[src/rtl/rs_issue_scheduler.sv]
// Age-ordered issue selector for the 16-slot reservation station.
// Define RS_AGE_ISSUE_EN for oldest-first grant; otherwise the lowest-index ready slot wins.
module rs_issue_scheduler (
    input  logic        clk,
    input  logic        rst,
    input  logic        rdy,
    input  logic        alloc_valid_from_rs,
    input  logic [4:0]  alloc_index_from_rs,
    input  logic [15:0] ready_from_rs,
    input  logic        ex_ready_from_ex,
    input  logic        rollback_flag_from_rob,
    output logic        issue_valid_to_rs,
    output logic [4:0]  issue_index_to_rs,
    output logic [4:0]  pending_count
);

    localparam int          RS_SIZE    = 16;
    localparam logic [4:0]  INVALID_RS = 5'd16;

    logic [RS_SIZE-1:0] valid_q, valid_d;
    logic [4:0]         pending_count_q, pending_count_d;

    logic [RS_SIZE-1:0] cand;
    logic               any_cand;
    logic [3:0]         grant_idx;
    logic               flush;
    logic               do_issue;
    logic               alloc_ok;
    logic [3:0]         alloc_k;
    logic [RS_SIZE-1:0] issued_vec;
    logic [RS_SIZE-1:0] valid_kept;
    logic               cnt_inc;
    logic               cnt_dec;

    assign cand      = valid_q & ready_from_rs;
    assign any_cand  = |cand;
    assign flush     = rst | rollback_flag_from_rob;
    assign do_issue  = rdy & ex_ready_from_ex & ~flush & any_cand;
    assign alloc_ok  = rdy & ~flush & alloc_valid_from_rs & ~alloc_index_from_rs[4];
    assign alloc_k   = alloc_index_from_rs[3:0];

    assign issued_vec = do_issue ? (16'b1 << grant_idx) : '0;
    assign valid_kept = valid_q & ~issued_vec;

    assign issue_valid_to_rs = do_issue;
    assign issue_index_to_rs = do_issue ? {1'b0, grant_idx} : INVALID_RS;
    assign pending_count     = pending_count_q;

`ifdef RS_AGE_ISSUE_EN
    // older_q[i][j] = 1 means slot i was allocated before slot j.
    logic [RS_SIZE-1:0] older_q [RS_SIZE];
    logic [RS_SIZE-1:0] older_d [RS_SIZE];
    logic [RS_SIZE-1:0] has_older;

    always_comb begin
        has_older = '0;
        for (int i = 0; i < RS_SIZE; i++) begin
            for (int j = 0; j < RS_SIZE; j++) begin
                if (cand[j] && older_q[j][i]) has_older[i] = 1'b1;
            end
        end
        grant_idx = '0;
        for (int i = RS_SIZE - 1; i >= 0; i--) begin
            if (cand[i] && !has_older[i]) grant_idx = 4'(i);
        end
    end

    // A (re)allocated slot becomes youngest: everything still tracked is older than it.
    always_comb begin
        older_d = older_q;
        if (flush) begin
            for (int i = 0; i < RS_SIZE; i++) older_d[i] = '0;
        end else if (alloc_ok) begin
            for (int j = 0; j < RS_SIZE; j++) begin
                older_d[j][alloc_k] = valid_kept[j] && (4'(j) != alloc_k);
            end
            older_d[alloc_k] = '0;
        end
    end

    // NOTE: the age matrix is reset like ordinary state because flush must clear it anyway.
    always_ff @(posedge clk) begin
        if (rst) begin
            for (int i = 0; i < RS_SIZE; i++) older_q[i] <= '0;
        end else begin
            older_q <= older_d;
        end
    end
`else
    always_comb begin
        grant_idx = '0;
        for (int i = RS_SIZE - 1; i >= 0; i--) begin
            if (cand[i]) grant_idx = 4'(i);
        end
    end
`endif

    // Count rises only when the alloc makes a slot newly tracked; same-slot issue+alloc nets zero.
    assign cnt_inc = alloc_ok & (~valid_q[alloc_k] | issued_vec[alloc_k]);
    assign cnt_dec = do_issue;

    always_comb begin
        valid_d         = valid_q;
        pending_count_d = pending_count_q;
        if (flush) begin
            valid_d         = '0;
            pending_count_d = '0;
        end else if (rdy) begin
            valid_d = valid_kept;
            if (alloc_ok) valid_d[alloc_k] = 1'b1;
            pending_count_d = pending_count_q + {4'b0, cnt_inc} - {4'b0, cnt_dec};
        end
    end

    // NOTE: sequential state uses non-blocking assignments only; next-state math lives in always_comb.
    always_ff @(posedge clk) begin
        if (rst) begin
            valid_q         <= '0;
            pending_count_q <= '0;
        end else begin
            valid_q         <= valid_d;
            pending_count_q <= pending_count_d;
        end
    end

endmodule

[config.mk]
export PLATFORM = asap7
export DESIGN_NAME = rs_issue_scheduler
export DESIGN_NICKNAME = d
export VERILOG_FILES = /design/src/rtl/rs_issue_scheduler.sv
export SDC_FILE = /design/constraint.sdc
export NUM_CORES = 1
export LEC_CHECK = 0
export BUFFER_PORTS_ARGS = -buffer_cell BUFx2_ASAP7_75t_R
export CORE_MARGIN = 1.2
export CORE_UTILIZATION = 49
export CORNER = TC
export CTS_CLUSTER_SIZE = 16
export DETAILED_ROUTE_END_ITERATION = 7
export PLACE_DENSITY_LB_ADDON = 0.15
export SLEW_MARGIN = 20
export SYNTH_ARGS = -nofsm -noshare
export SYNTH_HDL_FRONTEND = slang
export SYNTH_SLANG_ARGS = --single-unit
[constraint.sdc]
# times in ps, capacitances in fF
create_clock -name clk -period 905 [get_ports clk]
set_input_delay 45.25 -clock clk [delete_from_list [all_inputs] [get_ports clk]]
set_output_delay 45.25 -clock clk [all_outputs]
set_load 2 [all_outputs]
==> flow_summary.ini, run 1 <==
[sta]
finalMaxSlewViolations = 0
worst_pin_slew_ps = 112
whs_ps = 39.8
rsz0062_at_grt = false
setup_viol = 0
max_freq_ghz = 1.92
min_period_ps = 520
hold_violations = 0
skew_ps = 4.02
slew_headroom_pct = 65.0
setup_tns_ps = 0
min_period_over_period_pct = 57.5

[pwr]
totalPowerFinal_w = 0.0000496
power.leakage_nw = 28.3
power_density_mw_per_mm2 = 1620
irDropWorstVdd_mv = 0.580

[placement]
place_congestion = 0.568
hpwl_um = 494
port_buffers = 37
place_area_um2 = 30.2

[clock_network]
htree_levels = 1
cts_max_path_buffers = 2
clk_pin_slew_ps = 36
cts_tree = done
cts_setup_buffers = 0
cts_inserted_buffers = 3
cts_num_sinks = 21
clkLatencyLatePin_ps = 47
postCtsHoldBufs = 0
cts_root_buf = BUFx2
cts_resized = 0

[global_routing]
grt_pass1_wl_um = 967
grt_usage_pct = 7.70
grt_max_degree = 24
grt_pass1_vias = 2081
overflow = 0

[synth]
syn-cell-area_um2 = 27.0
synthTopCellsByArea = DFFHQNx1, AOI21x1, NAND2x1
synth_nets = 262
synth_warnings = 1
syn_inst = 234
async_reset_ff_share_pct = 0
synth_seq_area_share_pct = 22.7
synth-main-ff-cell = DFFHQNx1
synth_top_area_share_pct = 22.7
synth_top_area_cell = DFFHQNx1
yosysMostFrequentCell = INVx1
ys_top_cells_by_count = INVx1, NAND2x1, DFFHQNx1
synth-seq-cells = 21
synth_cell_types = 36
syn-mean-instance-area_um2 = 0.115

[floorplanning]
core_region_area_um2 = 51.6
die_area_um2 = 96.4
ioPinCount = 38
die_w_um = 9.82
initial_utilization_pct = 52.3
num_rows = 26
die_h_um = 9.82

[detailed_routing]
route.vias.total = 2270
drt-initial-drc-count = 67
vias_per_cell = 7.16
detail_route.wl_per_cell_um = 1.92
ant_nets = 0
firstDrtPassIters = 4
totalWireLength_um = 610
drc_errors = 0

[cells_and_area]
multi_input_area_um2 = 18.1
regArea_um2 = 6.12
fillers = 314
fin_area_um2 = 30.5
drive_gt1_share_pct = 36.6
area_delta_synth_final_pct = 13.2
nets = 294
num_antenna_cells = 0
finalCoreUtilization_pct = 59.2

[worst_setup_path]
arrival_ps = 567
cp.required_ps = 952
startpoint_type = register
end_kind = register
critPathKind = register to register
critPathMaxFanout = 6

[min_path]
hold_class = input pin to register

[run]
maxCapViolCount = 0

[status]
status = finished, final reports clean
[layout by cell type (no fill, tap or decap), drive strengths merged, types with 11 or more instances in the layout]
| cell | n |
|---|---|
| AND3 | 11 |
| AND4 | 15 |
| AO21 | 11 |
| AOI21 | 20 |
| BUF | 41 |
| DFFHQN | 21 |
| INV | 38 |
| NAND2 | 22 |
| OA21 | 12 |
| OA211 | 13 |
[per-stage QoR]
stage	worst slack, ps	instances
CTS	389	317
global route	368	317
global placement	391	313
floorplan	422	234
detailed placement	386	313
finish	385	317
[per-layer routing]
metal  up-vias  wire length, um  global-route usage (%)
M6           0                0                       0
M4          29               61                    1.70
M5           0               25                    2.53
M1         888                -                       -
M3         169              265                    14.2
M7           -                0                       0
M2        1184              258                    18.9
[area by class of cell]
type                            count  area share [%]
Sequential cell                    21            20.1
Timing Repair Buffer               37            8.84
Clock buffer                        4           0.956
Multi-Input combinational cell    165            59.1
Tap cell                           52            4.97
Inverter                           38            6.02
[final timing paths]
| path | slack [ps] | end | cells after the start | start |
|---|---|---|---|---|
| worst max-delay path | 385 | pending_count[4] | 15 | valid_q[5] |
| worst min-delay path | 40 | valid_q[0] | 3 | rollback_flag_from_rob |
| worst max register to register | 385 | pending_count[4] | 15 | valid_q[5] |
| worst min register to register | 66 | valid_q[0] | 2 | valid_q[0] |
[kinds of logic (layout without fill, tap and decap cells)]
kind of cell,count (synthesis),after routing,share of synthesized area [%]
buffers and inverters,48,79,10.3
AOI/OAI and AO/OA,79,79,35.4
adders and majority gates,1,1,0.757
DFF,21,21,22.7
xor gates and xnor gates,4,4,2.49
and+or+nand+nor,81,81,28.3
[power by group]
part / switching (W) / internal [W] / leakage, nW
Clock: 0.00000829 / 0.00000452 / 0.273
Sequential: 0.000000175 / 0.0000273 / 4.59
Combinational: 0.00000535 / 0.00000385 / 23.5
Total: 0.0000138 / 0.0000357 / 28.3
[flip-flops by register name, indices dropped and copies added (netlist names)]
signal	cells
pending_count	5
valid_q	16
[worst max-delay path, stage by stage, from the launching register on]
cell and delay [ps]:
DFFHQNx1 76, INVx2 14, AO22x2 31, AO21x1 24, OA211x2 31, AO221x1 55
XNOR2x1 36, OA31x2 34, OA31x2 39, OAI21x1 22, FAx1 32, INVx1 16
AND4x1 31, OA21x2 23, XNOR2x2 34, AND2x2 19
(Power assumes the default switching activity.)
==> run 2, diff against run 1 <==
clock period = 445 ps   (was 905 ps; I/O delays follow)
==> run 2 against run 1 <==
Effect of this change: register-to-register slack got worse by 410 ps; first-iteration DRC count increased by 10%; largest cell class unchanged; the flow now finishes with violations (setup timing); cell count increased by 14%; fmax increased by 9.8%; total power increased by 120%; critical endpoint unchanged.
==> flow_summary.ini, run 2 (synthesized netlist as in run 1, its figures left out) <==
[cells_and_area]
drive_gt1_share_pct = 46.6
mostFrequentLayoutCell = BUFx3
layout_common_cells = BUFx3, BUFx2, INVx1, NAND2x1, DFFHQNx1
num_antenna_cells = 0
largest_register_ffs = 16
regMostFlops = valid_q
nets = 338
area_delta_synth_final_pct = 28.3
fin_area_um2 = 34.6

[global_routing]
grt_usage_pct = 8.41
grt_pass1_wl_mm = 1.05
overflow = 0
grt_max_degree = 24
grt_pass1_vias = 2258

[detailed_routing]
dr_wl_m3_um = 287
detail_route.wl_per_cell_um = 1.83
drc_errors = 0
totalWireLength_um = 661
wl_m2_um = 270
route.m4.wl_um = 80
vias_per_cell = 6.96
top_layer = M5
firstDrtPassIters = 2
ant_nets = 0
drt-initial-drc-count = 74
route.vias.total = 2514

[clock_network]
postCtsHoldBufs = 0
htree_levels = 1
cts_tree = done
cts_inserted_buffers = 3
clk_pin_slew_ps = 40
clkLatencyLatePin_ps = 49
cts_max_path_buffers = 2
cts_root_buf = BUFx2
cts_num_sinks = 21

[pwr]
clkPwrFrac_pct = 31.6
switching_share_pct = 27.2
seq_power_share_pct = 50.4
combPwrFrac_pct = 18.0
intPower_w = 0.0000808
power_density_mw_per_mm2 = 3210
totalPowerFinal_w = 0.000111
power.leakage_nw = 37.5
p_sw_w = 0.0000301
irDropWorstVdd_mv = 1.10

[worst_setup_path]
arrival_ps = 524
cp.required_ps = 495
slowest_stage = DFFHQNx1
critPathKind = register to register
end_kind = register
crit_path_max_incr_delay_ps = 67
critPathMaxFanout = 4
startpoint_type = register
path_cells = INVx1 > AO22x2 > AOI211x1 > OA211x2 > AO221x1 > XNOR2x1 > OA31x2 > OA31x2 > OAI21x1 > FAx1 > INVx1 > AND4x1 > OA21x2 > XNOR2x2 > AND2x2

[sta]
whs_ps = 13.9
finalMaxSlewViolations = 0
max_freq_ghz = 2.11
slew_headroom_pct = 69.6
rsz0062_at_grt = true
setup_viol = 2
worst_pin_slew_ps = 97.2
skew_ps = 4.28
min_period_over_period_pct = 106
timing.final.ws_setup_ps = -28.7
setup_tns_ps = -54.5
min_period_ps = 474
hold_violations = 0

[min_path]
hold_class = input pin to register

[floorplanning]
initial_utilization_pct = 52.3
die_h_um = 9.82
die_area_um2 = 96.4
num_rows = 26
die_w_um = 9.82
ioPinCount = 38
core_region_area_um2 = 51.6

[placement]
dp_slack_ps = -26.1
place_area_um2 = 33.7
port_buffers = 37
place_congestion = 0.607
hpwl_um = 537

[status]
violations = setup timing
status = finished with violations

[run]
maxCapViolCount = 0
## run 2: critical path, delay by kind of cell, from the launching register on
family                     cells  cell delay, ps
AOI/OAI and AO/OA              8             227
DFF                            1              67
xor gates and xnor gates       2              62
and+or+nand+nor                2              50
buffers and inverters          2              35
adders and majority gates      1              32
## run 2: layout make-up
class                   count  area, um^2
fillers                   302        17.0
well taps                  52        1.52
multi-input cells         165        18.1
flip-flops and latches     21        6.12
inverters                  38        1.85
clock buffers               4       0.423
repair buffers             81        6.55
## run 2: stage by stage
stage                     cells  util [%]
after floorplan             234         -
after global placement      353      65.4
after detailed placement    353      65.4
after CTS                   359      66.8
after global routing        361      67.1
final                       361      67.1
## run 2: power by group through the flow
stage	clock network [W]	logic (W)	registers (W)
after floorplan	0	0.0000125	0.0000585
after global placement	0	0.0000198	0.0000585
after detailed placement	0	0.0000198	0.0000585
after CTS	0.0000352	0.0000199	0.0000559
after global routing	0.0000367	0.0000208	0.0000559
final	0.0000350	0.0000200	0.0000559
## run 2: what timing repair did
item,in CTS,in global routing
resized for setup,4,0
pin swaps,12,2
endpoints found under the setup margin,2,2
setup buffers,2,2
## run 2: final timing paths
kind | depth (start not counted) | endpoint | startpoint | slack, ps
min | 3 | valid_q[9] | rollback_flag_from_rob | 14
min reg2reg | 2 | valid_q[2] | valid_q[2] | 66
max | 15 | pending_count[4] | valid_q[14] | -29
max reg2reg | 15 | pending_count[4] | valid_q[14] | -29
## run 2: metal layers
metal / vias up / GRT usage (%)
M7: - / 0
M6: 0 / 0
M5: 0 / 2.45
M4: 23 / 1.99
M3: 189 / 15.2
M2: 1325 / 21.2
M1: 977 / -
==> run 3, diff against run 2 <==
BUFFER_PORTS_ARGS = unset   (was -buffer_cell BUFx2_ASAP7_75t_R)
DONT_BUFFER_PORTS = 1   (was unset)
clock period = 384 ps   (was 445 ps; I/O delays follow)
==> run 3 against run 2 <==
Effect of this change: the flow still finishes with violations (setup timing); setup slack lost 55 ps; global-route usage is essentially flat; clock power shrank 12%; core utilization shrank 3.6 points; sequential power grew 16%; first-iteration DRC count grew 26%; sequential share of layout area grew 1.0 points; critical path type unchanged; largest power group unchanged.
==> flow_summary.ini, run 3 (synthesized netlist as in run 1, its figures left out) <==
[cells_and_area]
mostFrequentLayoutCell = BUFx3
layout_common_cells = BUFx3, INVx1, NAND2x1, DFFHQNx1, AOI21x1
drive_gt1_share_pct = 41.2
regMostFlops = valid_q
num_antenna_cells = 0
nets = 313
area_delta_synth_final_pct = 21.4
largest_register_ffs = 16

[status]
status = finished with violations
violations = setup timing

[clock_network]
cts_max_path_buffers = 2
clk_pin_slew_ps = 37
cts_root_buf = BUFx2
htree_levels = 1
cts_inserted_buffers = 3
cts_tree = done
clkLatencyLatePin_ps = 48
cts_num_sinks = 21

[worst_setup_path]
slowest_stage = DFFHQNx1
crit_path_max_incr_delay_ps = 60
arrival_ps = 516
critPathKind = register to register
path_cells = BUFx3 > OA211x2 > AO221x1 > AO221x1 > AO22x2 > XNOR2x1 > OA31x2 > OA31x2 > OAI21x1 > FAx1 > INVx1 > AND4x1 > OA21x2 > XNOR2x2 > AND2x2
worst-path-buf-inv = 2
startpoint_type = register
cp.required_ps = 432
end_kind = register
worst_path_dominant_cell_family = compound AO/OA/AOI/OAI gates
critPathMaxFanout = 3

[pwr]
seq_power_share_pct = 57.5
combPwrFrac_pct = 15.1
clkPwrFrac_pct = 27.3
totalPowerFinal_w = 0.000113
power.leakage_nw = 35.3
switching_share_pct = 25.9
irDropWorstVdd_mv = 1.19
power_density_mw_per_mm2 = 3450
intPower_w = 0.0000835
p_sw_w = 0.0000293

[floorplanning]
die_h_um = 9.82
core_region_area_um2 = 51.6
num_rows = 26
initial_utilization_pct = 52.3
ioPinCount = 38
die_w_um = 9.82
die_area_um2 = 96.4

[sta]
finalMaxSlewViolations = 0
rsz0062_at_grt = true
skew_ps = 4.29
min_period_ps = 467
slew_headroom_pct = 79.4
max_freq_ghz = 2.14
hold_violations = 0
setup_tns_ps = -206
min_period_over_period_pct = 122
timing.final.ws_setup_ps = -83.4
worst_pin_slew_ps = 65.8
setup_viol = 5

[placement]
place_congestion = 0.596
port_buffers = 0
hpwl_um = 533

[global_routing]
grtUsagem2_pct = 19.6
overflow = 0
use_m3_pct = 15.9
grt_usage_pct = 8.39
grt_pass1_vias = 2142
busiest_layer = M2
m4_usage_pct = 2.81
grt_pass1_wl_mm = 1.04
grt_max_degree = 21

[detailed_routing]
ant_nets = 0
detail_route.wl_per_cell_um = 2.03
vias_per_cell = 7.07
totalWireLength_um = 682
route.vias.total = 2377
firstDrtPassIters = 3
drc_errors = 0
drt-initial-drc-count = 93

[run]
maxCapViolCount = 0

[min_path]
hold_class = input pin to register
## run 3: worst reg2reg max path: stages (launching register included)
cell and delay (ps):
DFFHQNx1 60, BUFx3 23, OA211x2 30, AO221x1 32, AO221x1 30, AO22x2 31
XNOR2x1 25, OA31x2 33, OA31x2 34, OAI21x1 20, FAx1 29, INVx1 16
AND4x1 32, OA21x2 23, XNOR2x2 33, AND2x2 19
## run 3: final timing paths
path | start | endpoint | slack, ps | cells after the start
setup / recovery | valid_q[14] | pending_count[4] | -83 | 15
hold / removal | rdy | pending_count[2] | 2 | 3
setup reg to reg | valid_q[14] | pending_count[4] | -83 | 15
hold reg to reg | valid_q[2] | valid_q[2] | 65 | 2
## run 3: layout make-up
class / instances / area, um^2
fill: 289 / 18.8
timing repair buffer: 56 / 4.88
clock buffer: 4 / 0.292
sequential: 21 / 6.12
inverter: 38 / 1.84
tap: 52 / 1.52
multi-input combinational: 165 / 18.1
## run 3: metrics by stage
step                      hold slack (ps)  cell area, um^2  cells  setup WS, ps  util (%)
after global placement               34.1             31.2    317         -72.2      60.6
final                                1.78             32.7    336         -83.4      63.5
after detailed placement             35.2             31.2    317         -76.0      60.6
after global routing                0.296             32.7    336         -95.5      63.5
after CTS                           -18.8             32.4    333         -82.8      62.8
after floorplan                      45.4             27.0    234         -98.0         -
## run 3: timing repair
action	CTS	global route
setup endpoints to repair	3	5
hold endpoints to repair	14	1
pin swaps	1	2
setup buffers	0	2
hold buffers	12	1
resized for setup	0	2
## run 3: per-layer routing
metal | vias up | wire length, um
M1 | 927 | -
M2 | 1242 | 251
M3 | 184 | 312
M4 | 24 | 93
M5 | 0 | 24
M6 | 0 | 0
M7 | - | 0
## run 3: power groups by stage
stage	sequential (W)	clock, W	combinational, W
floorplan	0.0000678	0	0.0000145
global placement	0.0000678	0	0.0000145
detailed placement	0.0000678	0	0.0000145
CTS	0.0000648	0.0000314	0.0000163
global route	0.0000648	0.0000331	0.0000177
finish	0.0000649	0.0000308	0.0000171
